==> config.mk <==
export PLATFORM = ihp-sg13g2
export DESIGN_NAME = adc_stream_sched
export DESIGN_NICKNAME = d
export VERILOG_FILES = /design/src/rtl/adc_stream_sched.sv
export SDC_FILE = /design/constraint.sdc
export NUM_CORES = 1
export LEC_CHECK = 0
export BUFFER_PORTS_ARGS = -buffer_cell sg13g2_buf_2
export CORE_MARGIN = 22
export CORE_UTILIZATION = 34
export CTS_CLUSTER_SIZE = 6
export DETAILED_ROUTE_END_ITERATION = 16
export GPL_TIMING_DRIVEN = 0
export SLEW_MARGIN = 20
export SYNTH_ARGS = -nofsm -noshare
export SYNTH_HDL_FRONTEND = slang
export SYNTH_SLANG_ARGS = --single-unit
==> constraint.sdc <==
create_clock -name clk_i -period 3.3 [get_ports clk_i]
set_clock_uncertainty 0.1 [all_clocks]
set_input_delay 0.66 -clock clk_i [delete_from_list [all_inputs] [get_ports clk_i]]
set_output_delay 0.66 -clock clk_i [all_outputs]
set_load 0.05 [all_outputs]
==> src/rtl/adc_stream_sched.sv <==
// Dual-ADC capture scheduler: latches frames on strobe, serialises enabled
// lanes into a tagged 16-bit valid/ready stream, and counts dropped frames.
//
// Ports:
//   clk_i, rst_i            clock, async active-high reset
//   start_i, abort_i        capture control
//   ch_en_i, frame_len_i    channel enables and frame count, latched at start
//   smp_valid_i, data_adc_i frame strobe and {B1,B0,A1,A0} lanes
//   out_data_o/valid/ready  tagged sample stream {lane,2'b00,sample}
//   out_last_o              final word of the final frame
//   busy_o, done_o          status; done pulses after the final accept
//   overrun_o, drop_cnt_o   sticky drop flag and saturating drop count
module adc_stream_sched #(
  parameter int SAMPLE_W = 12,
  parameter int CNT_W    = 16
) (
  input  logic                  clk_i,
  input  logic                  rst_i,
  input  logic                  start_i,
  input  logic                  abort_i,
  input  logic [1:0]            ch_en_i,
  input  logic [CNT_W-1:0]      frame_len_i,
  input  logic                  smp_valid_i,
  input  logic [4*SAMPLE_W-1:0] data_adc_i,
  output logic [15:0]           out_data_o,
  output logic                  out_valid_o,
  input  logic                  out_ready_i,
  output logic                  out_last_o,
  output logic                  busy_o,
  output logic                  done_o,
  output logic                  overrun_o,
  output logic [CNT_W-1:0]      drop_cnt_o
);

  typedef enum logic [1:0] {
    IDLE = 2'd0,
    WAIT = 2'd1,
    EMIT = 2'd2
  } state_t;

  state_t                state_q;
  logic [1:0]            en_q;
  logic [1:0]            lane_q;
  logic [CNT_W-1:0]      rem_q;
  logic [CNT_W-1:0]      drop_q;
  logic [4*SAMPLE_W-1:0] frame_q;
  logic                  ovr_q;
  logic                  done_q;

  logic [1:0]    first_lane;
  logic [1:0]    last_lane;
  logic          is_last;
  logic          accept;
  logic          rem_one;
  logic          start_ok;
  logic [SAMPLE_W-1:0] sample;

  // Channel A owns lanes 0/1, channel B lanes 2/3.
  assign first_lane = en_q[0] ? 2'd0 : 2'd2;
  assign last_lane  = en_q[1] ? 2'd3 : 2'd1;
  assign is_last    = (lane_q == last_lane);
  assign accept     = (state_q == EMIT) && out_ready_i;
  assign rem_one    = (rem_q == CNT_W'(1));
  assign start_ok   = start_i && (frame_len_i != '0)
                      && (ch_en_i != 2'b00);

  assign sample = frame_q[lane_q*SAMPLE_W +: SAMPLE_W];

  assign out_data_o  = {lane_q, {(14-SAMPLE_W){1'b0}}, sample};
  assign out_valid_o = (state_q == EMIT);
  assign out_last_o  = out_valid_o && is_last && rem_one;
  assign busy_o      = (state_q != IDLE);
  assign done_o      = done_q;
  assign overrun_o   = ovr_q;
  assign drop_cnt_o  = drop_q;

  always_ff @(posedge clk_i or posedge rst_i) begin
    if (rst_i) begin
      state_q <= IDLE;
      en_q    <= '0;
      lane_q  <= '0;
      rem_q   <= '0;
      drop_q  <= '0;
      frame_q <= '0;
      ovr_q   <= 1'b0;
      done_q  <= 1'b0;
    end else begin
      done_q <= 1'b0;
      if (abort_i && state_q != IDLE) begin
        state_q <= IDLE;
      end else begin
        unique case (state_q)
          IDLE: begin
            if (start_ok) begin
              state_q <= WAIT;
              en_q    <= ch_en_i;
              rem_q   <= frame_len_i;
              ovr_q   <= 1'b0;
              drop_q  <= '0;
            end
          end
          WAIT: begin
            if (smp_valid_i) begin
              frame_q <= data_adc_i;
              lane_q  <= first_lane;
              state_q <= EMIT;
            end
          end
          EMIT: begin
            if (accept) begin
              if (is_last) begin
                rem_q <= rem_q - CNT_W'(1);
                if (rem_one) begin
                  state_q <= IDLE;
                  done_q  <= 1'b1;
                end else if (smp_valid_i) begin
                  frame_q <= data_adc_i;
                  lane_q  <= first_lane;
                end else begin
                  state_q <= WAIT;
                end
              end else begin
                lane_q <= lane_q + 2'd1;
              end
            end
            // Only a strobe landing exactly on the hand-off
            // to a remaining frame is kept.
            if (smp_valid_i &&
                !(accept && is_last && !rem_one)) begin
              ovr_q <= 1'b1;
              if (drop_q != '1)
                drop_q <= drop_q + CNT_W'(1);
            end
          end
          default: state_q <= IDLE;
        endcase
      end
    end
  end

endmodule

==> flow_summary.yaml, run 1 <==
synth:
  ys_warn_count: 1
  synth_area_per_cell_um2: 18.8
  synth.area.top_cells: "dfrbpq_1, mux2_1, mux4_1"
  ys_seq_elements: 88
  synth_top_area_frac: 0.487
  yosysSeqAreaShare: 0.487
  yosys.area.top_type: "dfrbpq_1"
  synthesis.area_um2: 8860
  synthCells: 471
  yosysUniqueCellTypes: 34
critical_path:
  r2r-end: "frame_q[9]$_DFFE_PP0P_"
  worstPathMaxFanout: 8
  arrival_ns: 2.76
  worstSetupEndpointType: "register"
  critical_path_class: "register to register"
  reg2regPathDepth: 14
  cp.required_ns: 3.38
  startpoint_type: "register"
  r2r-start: "state_q[1]$_DFFE_PP0P_"
  r2r_slack_ns: 0.62
cts:
  cts_setup_buffers: 0
  cts_tree: "built"
  cts_resized: 0
  cts.sinks: 88
  path_clk_slew_ns: 0.03
  htree_levels: 4
  cts_root_buf: "buf_8"
  cts_hold_buf: 0
  insertion_delay_ns: 0.30
  cts_max_path_buffers: 2
  cts_buffers: 17
cells_and_area:
  layout_commonest_cell: "buf_2"
  area_delta_synth_final_pct: 22.9
  fillers: 1563
  multi_input_area_um2: 3940
  n_antenna_cell: 0
  nets: 706
  finalCoreUtilization: 0.425
  seqCellArea_um2: 4310
  drive_gt1_frac: 0.219
  final_cell_mix: "buf_2, dfrbpq_1, buf_1"
timing:
  fmax_ghz: 0.373
  maxSlewViolCount: 0
  setup_viol: 0
  drv_fanout: 1
  tightestPinTransition_ns: 0.441
  period_share: 0.813
  relSlewSlack: 0.824
  rsz0062_at_grt: "no"
  timing.final.crit_period_ns: 2.68
  hold_viol_final: 0
  setup_tns_ns: 0
detailed_routing:
  wl_per_cell_um: 34.5
  drtAntennaViolNets: 0
  drc_errors: 0
  drt_iter0_drc: 149
  routed_wl_um: 22100
  vias: 4322
  post_drt_via_cell_ratio: 6.75
  drt_first_pass_iters: 4
floorplanning:
  fp.dieW_um: 205
  dieArea_um2: 42200
  io_pins: 109
  core_area_um2: 25600
  initial_core_util: 0.346
  die_h_um: 205
  rows: 42
  n_tap_cell: 0
placed_design:
  gp_congestion: 0.565
  hpwlAfterDp_um: 17600
  portBuffers: 105
global_routing:
  grtUsageTotal: 0.0704
  grt_antenna_before_repair: 0
  grt-ovfl-total: 0
  grt_max_degree: 17
  grt_first_pass_wirelength_um: 33100
  grt_pass1_vias: 4553
job:
  maxCapViolCount: 0
min_path:
  min_path_cells: 2
  min-delay-start: "overrun_o$_DFFE_PP0P_"
  hold_class: "register to register"
  whs_endpoint: "overrun_o$_DFFE_PP0P_"
power_and_ir_drop:
  max-vdd-ir-drop_uv: 2480
  finalPower_mw: 4.25
  pwr_density_cell_nw_per_um2: 391
  p_leak_nw: 987
status:
  violations: "max-fanout violations"
  status: "finished, violations left"
==> per-layer routing <==
layer | global-route usage | vias up | wire length [um]
Metal3 | 0.118 | 119 | 10400
Metal4 | 0.00168 | 0 | 613
Metal1 | - | 2139 | -
Metal5 | 0 | - | 0
Metal2 | 0.167 | 2064 | 11000
==> power breakdown <==
part           total [mW]  switching [mW]  internal [mW]
sequential           2.08           0.152           1.93
clock                1.08           0.344          0.733
combinational        1.09           0.622          0.469
total                4.25            1.12           3.13
==> cell families after synthesis <==
family                    count (synthesis)  share of synthesized area
and+or+nand+nor                         156                      0.170
AOI/OAI and AO/OA                        93                      0.109
DFF                                      88                      0.487
muxes                                    66                      0.162
buffers and inverters                    65                     0.0674
xor gates and xnor gates                  2                    0.00328
other                                     1                   0.000820
==> synth_stat cells <==
| library cell | count |
|---|---|
| or2_1 | 2 |
| nand4_1 | 13 |
| nor4_2 | 3 |
| nor2b_1 | 4 |
| a21o_1 | 6 |
| nor4_1 | 9 |
| o21ai_1 | 36 |
| buf_2 | 6 |
| nand3_1 | 12 |
| and4_1 | 4 |
| xnor2_1 | 1 |
| buf_8 | 1 |
| or3_1 | 7 |
| a221oi_1 | 14 |
| mux2_1 | 54 |
| nor2_1 | 34 |
| tielo | 1 |
| mux4_1 | 12 |
| nor3_1 | 19 |
| inv_1 | 25 |
| a21oi_1 | 23 |
| a22oi_1 | 14 |
| nand2_1 | 20 |
| inv_2 | 1 |
| buf_16 | 3 |
| xor2_1 | 1 |
| dfrbpq_1 | 88 |
| or4_1 | 8 |
| buf_4 | 4 |
| and2_1 | 8 |
| and3_1 | 4 |
| buf_1 | 25 |
| nand3b_1 | 2 |
| nand2b_1 | 7 |
==> worst max-delay path by stage <==
stage	from	endpoint	depth (start not counted)
6_report	state_q[1]$_DFFE_PP0P_	frame_q[9]$_DFFE_PP0P_	14
5_1_grt	state_q[1]$_DFFE_PP0P_	frame_q[13]$_DFFE_PP0P_	14
4_1_cts	state_q[1]$_DFFE_PP0P_	frame_q[13]$_DFFE_PP0P_	14
3_5_place_dp	abort_i	frame_q[13]$_DFFE_PP0P_	11
3_3_place_gp	rst_i	frame_q[26]$_DFFE_PP0P_	2
2_1_floorplan	rst_i	done_o$_DFF_PP0_	1
==> state kept, by name, indices dropped and copies added, names as in the netlist <==
name and count:
done_o 1, drop_cnt_o 16, en_q 2, frame_q 48, lane_q 2, overrun_o 1, rem_q 16, state_q 2
==> per-stage QoR <==
| step | setup slack, ns | hold WS, ns | cells | area [um2] |
|---|---|---|---|---|
| 2_1_floorplan | 0.811 | 0.179 | 472 | 8860 |
| 3_3_place_gp | 0.140 | 0.193 | 577 | 9820 |
| 3_5_place_dp | 0.526 | 0.201 | 615 | 10100 |
| 4_1_cts | 0.561 | 0.211 | 640 | 10900 |
| 5_1_grt | 0.356 | 0.227 | 640 | 10900 |
| 6_report | 0.618 | 0.202 | 640 | 10900 |
==> worst max-delay path, stage by stage, from the launching register on <==
cell and delay (ns):
dfrbpq_1 0.17, buf_2 0.08, buf_1 0.19, nand2b_1 0.09, buf_1 0.11, inv_2 0.06, buf_1 0.21, nand2_1 0.23
o21ai_1 0.16, buf_4 0.14, buf_16 0.07, buf_1 0.30, buf_16 0.16, buf_1 0.26, mux2_1 0.23
==> area by class of cell <==
cell class / count / area share
Sequential cell: 88 / 0.396
Multi-Input combinational cell: 317 / 0.362
Timing Repair Buffer: 143 / 0.113
Clock buffer: 17 / 0.0688
Buffer: 39 / 0.0417
Inverter: 26 / 0.0132
Clock inverter: 8 / 0.00400
Tie cell: 2 / 0.00133
Power figures use the tool's default switching activity.
==> run 2: changes to the inputs <==
Clock period 3.3 ns to 2.4 ns, I/O delays scaled along.
==> flow_summary.yaml, run 2 (synthesis gave the netlist of run 1 again) <==
status:
  status: "finished, violations left"
  violations: "max-fanout violations"
placed_design:
  portBuffers: 105
  hpwlAfterDp_um: 17600
  dp.cells: 615
  post_dp_cell_area_um2: 10100
  gp_congestion: 0.565
floorplanning:
  die_h_um: 205
  core_area_um2: 25600
  rows: 42
  fp.dieW_um: 205
  io_pins: 109
  n_tap_cell: 0
  initial_core_util: 0.346
  dieArea_um2: 42200
power_and_ir_drop:
  clkPwrFrac: 0.254
  finalPower_mw: 5.85
  p_int_mw: 4.31
  max-vdd-ir-drop_uv: 3520
  p_sw_mw: 1.54
  netSwitchingFraction: 0.263
  combPwrFrac: 0.257
  pwr_density_cell_nw_per_um2: 536
  p_leak_nw: 986
  sequentialPowerShare: 0.490
critical_path:
  arrival_ns: 1.64
  worstPathMaxFanout: 8
  cp.required_ns: 1.82
  startpoint_type: "register"
  worstSetupEndpointType: "output pin"
  critical_path_class: "register to output pin"
detailed_routing:
  wl_per_cell_um: 34.5
  routed_wl_um: 22100
  vias: 4315
  drt_iter0_drc: 153
  drtAntennaViolNets: 0
  metal4_length_um: 635
  wl_metal3_um: 10400
  drt_first_pass_iters: 4
  drc_errors: 0
  post_drt_via_cell_ratio: 6.74
  wl_metal2_um: 11100
job:
  maxCapViolCount: 0
cells_and_area:
  n_antenna_cell: 0
  fillers: 1560
  drive_gt1_frac: 0.230
  area_delta_synth_final_pct: 23.1
  seqCellArea_um2: 4310
  fin_cells: 640
  largest_reg_flops: 48
  final_cell_mix: "buf_2, dfrbpq_1, buf_1"
  finalCoreUtilization: 0.426
  layout_commonest_cell: "buf_2"
  multi_input_area_um2: 3940
  nets: 706
  final_area_um2: 10900
  regMostFlops: "frame_q"
timing:
  rsz0062_at_grt: "no"
  hold_viol_final: 0
  fmax_ghz: 0.449
  relSlewSlack: 0.826
  maxSlewViolCount: 0
  timing.final.crit_period_ns: 2.22
  tightestPinTransition_ns: 0.435
  period_share: 0.927
  drv_fanout: 1
  setup_viol: 0
global_routing:
  grtUsageTotal: 0.0705
  grt_pass1_vias: 4558
  grt-ovfl-total: 0
  grt_antenna_before_repair: 0
  grt_max_degree: 17
  grt_first_pass_wirelength_um: 33100
cts:
  htree_levels: 4
  cts_buffers: 17
  insertion_delay_ns: 0.30
  cts_hold_buf: 0
  path_clk_slew_ns: 0.03
  cts.sinks: 88
  cts_max_path_buffers: 2
  cts_tree: "built"
  cts_root_buf: "buf_8"
min_path:
  hold_class: "register to register"
## run 2: changes by cell type in the layout (fill, tap and decap cells not counted)
cell and change:
buf_1 -6, buf_2 +6, nand2_1 -1, nand2_2 +1
## run 2: power groups by stage
stage / clock network [mW] / logic (mW) / registers (mW)
global placement: 0 / 1.45 / 2.87
CTS: 1.50 / 1.51 / 2.86
floorplan: 0 / 1.01 / 2.90
detailed placement: 0 / 1.50 / 2.88
finish: 1.48 / 1.50 / 2.86
global route: 1.55 / 1.61 / 2.90
## run 2: path summary, 6_finish.rpt
check,startpoint,end,slack [ns],depth (start not counted)
max,lane_q[0]$_DFFE_PP0P_,out_data_o[3],0.18,5
min,overrun_o$_DFFE_PP0P_,overrun_o$_DFFE_PP0P_,0.20,2
max reg2reg,state_q[1]$_DFFE_PP0P_,frame_q[9]$_DFFE_PP0P_,0.26,14
min reg2reg,overrun_o$_DFFE_PP0P_,overrun_o$_DFFE_PP0P_,0.20,2
max in group asynchronous,rst_i,frame_q[19]$_DFFE_PP0P_,0.94,6
min in group asynchronous,rst_i,frame_q[44]$_DFFE_PP0P_,0.45,3
## run 2: cell type report
type / instances / share of cell area
Sequential cell: 88 / 0.396
Buffer: 39 / 0.0416
Inverter: 26 / 0.0132
Clock inverter: 8 / 0.00400
Multi-Input combinational cell: 317 / 0.362
Timing Repair Buffer: 143 / 0.114
Clock buffer: 17 / 0.0688
Tie cell: 2 / 0.00133
## run 2: routing by layer
layer / vias up / track usage / share of wire
Metal1: 2141 / - / -
Metal2: 2055 / 0.168 / 0.50
Metal3: 119 / 0.118 / 0.47
Metal4: 0 / 0.00168 / 0.029
Metal5: - / 0 / 0
## run 2: critical path: stages, from the launching register on
cell,delay [ns]
dfrbpq_1,0.18
buf_1,0.19
buf_1,0.21
buf_1,0.32
mux4_1,0.31
buf_2,0.15
## run 2: stage by stage
stage          hold slack (ns)  setup TNS, ns  setup slack, ns
3_3_place_gp             0.193         -49.40           -0.580
6_report                 0.202              0            0.175
5_1_grt                  0.227              0           0.0368
2_1_floorplan            0.179              0           0.0907
4_1_cts                  0.211              0           0.0884
3_5_place_dp             0.201          -4.85           -0.331
## run 2: repair_timing
item                                    CTS  global route
endpoints found under the setup margin   17             8
setup buffers                             0             0
cloned                                    0             0
gates resized for setup                   6             1
==> run 3: changes to the inputs <==
Settings changed: MAX_ROUTING_LAYER set to Metal4.
==> flow_summary.yaml, run 3 (synthesis gave the netlist of run 1 again) <==
status:
  status: "finished, violations left"
  violations: "max-fanout violations"
timing:
  tightestPinTransition_ns: 0.430
  setup_ws_ns: 0.160
  drv_fanout: 1
  maxSlewViolCount: 0
  relSlewSlack: 0.829
  period_share: 0.933
  setup_tns_ns: 0
  fmax_ghz: 0.446
  timing.final.crit_period_ns: 2.24
  rsz0062_at_grt: "no"
  setup_viol: 0
  hold_viol_final: 0
cells_and_area:
  area_delta_synth_final_pct: 23.1
  drive_gt1_frac: 0.230
  final_cell_mix: "buf_2, dfrbpq_1, buf_1"
  nets: 706
  n_antenna_cell: 0
  regMostFlops: "frame_q"
  finalCoreUtilization: 0.426
  largest_reg_flops: 48
  layout_commonest_cell: "buf_2"
critical_path:
  cpMaxStageDelayCell: "buf_1"
  crit_buf_inv: 4
  critical_path.max_stage_delay_ns: 0.33
  worstPathMaxFanout: 8
  crit_chain: "buf_1 > buf_1 > buf_1 > mux4_1 > buf_2"
  worstSetupEndpointType: "output pin"
  critical_path_class: "register to output pin"
  path_delay_family: "buffers and inverters"
  arrival_ns: 1.66
  cp.required_ns: 1.82
  crit_top_cell: "buf_1"
  startpoint_type: "register"
global_routing:
  grtUsageTotal: 0.0979
  grt_first_pass_wirelength_um: 33300
  grt_pass1_vias: 4601
  grt_antenna_before_repair: 0
  grt-ovfl-total: 0
  grt_max_degree: 17
cts:
  cts_root_buf: "buf_8"
  cts_tree: "built"
  path_clk_slew_ns: 0.03
  cts.sinks: 88
  insertion_delay_ns: 0.30
  cts_buffers: 17
  cts_max_path_buffers: 2
  htree_levels: 4
  cts_setup_buffers: 0
detailed_routing:
  vias: 4281
  wl_metal2_um: 11000
  wl_per_cell_um: 34.6
  drt_first_pass_iters: 4
  post_drt_via_cell_ratio: 6.69
  drtAntennaViolNets: 0
  metal4_length_um: 747
  wl_metal3_um: 10400
  drt_iter0_drc: 137
  routed_wl_um: 22100
  drc_errors: 0
placed_design:
  portBuffers: 105
  gp_congestion: 0.706
  hpwlAfterDp_um: 17600
  pre_cts_slack_ns: -0.331
floorplanning:
  n_tap_cell: 0
  io_pins: 109
  rows: 42
  die_h_um: 205
  initial_core_util: 0.346
  dieArea_um2: 42200
  core_area_um2: 25600
  fp.dieW_um: 205
power_and_ir_drop:
  p_leak_nw: 986
  pwr_density_cell_nw_per_um2: 536
  max-vdd-ir-drop_uv: 3510
job:
  maxCapViolCount: 0
min_path:
  hold_class: "register to register"
[run 3: cell counts in the layout (fill, tap and decap cells not counted)]
No cell type changed its count.
[run 3: routing by layer]
metal   global-route usage  up-vias  share of wire
Metal1                   -     2136              -
Metal2               0.168     2026           0.50
Metal3               0.118      119           0.47
Metal4             0.00168        0          0.034
Metal5                   -        -              0
[run 3: tightest hold or removal path: cells and delay by family, from the launching register on]
family | cells | cell delay, ns
DFF | 1 | 0.18
buffers and inverters | 1 | 0.04
AOI/OAI and AO/OA | 1 | 0.05
[run 3: power by group]
part	total [mW]	internal, mW	switching [mW]
clock	1.48	1.01	0.474
combinational	1.50	0.646	0.854
sequential	2.86	2.65	0.210
total	5.85	4.31	1.54
[run 3: final cells by class]
| cell class | instances | area [um2] |
|---|---|---|
| Inverter | 26 | 143 |
| Fill cell | 1560 | 14700 |
| Tie cell | 2 | 14.5 |
| Clock buffer | 17 | 749 |
| Buffer | 39 | 454 |
| Sequential cell | 88 | 4310 |
| Timing Repair Buffer | 143 | 1240 |
| Multi-Input combinational cell | 317 | 3940 |
| Clock inverter | 8 | 43.5 |
[run 3: final timing paths]
kind                                      endpoint              startpoint  slack, ns  cells past startpoint
setup / recovery                     out_data_o[3]   lane_q[0]$_DFFE_PP0P_       0.16                      5
hold / removal               overrun_o$_DFFE_PP0P_   overrun_o$_DFFE_PP0P_       0.20                      2
setup reg to reg           frame_q[15]$_DFFE_PP0P_  state_q[1]$_DFFE_PP0P_       0.26                     14
hold reg to reg              overrun_o$_DFFE_PP0P_   overrun_o$_DFFE_PP0P_       0.20                      2
max in group asynchronous  frame_q[43]$_DFFE_PP0P_                   rst_i       0.93                      6
min in group asynchronous  frame_q[44]$_DFFE_PP0P_                   rst_i       0.45                      3
[run 3: what timing repair did]
action	in CTS	in global routing
gates resized for setup	6	1
hold buffers	0	0
setup endpoints to repair	17	8
[run 3: stage by stage]
stage               area (um2)  hold WS (ns)  cells  power [mW]
global route             10900         0.227    640        6.07
finish                   10900         0.203    640        5.85
detailed placement       10100         0.201    615        4.37
global placement          9820         0.193    577        4.32
CTS                      10900         0.211    640        5.88
floorplan                 8860         0.179    472        3.91
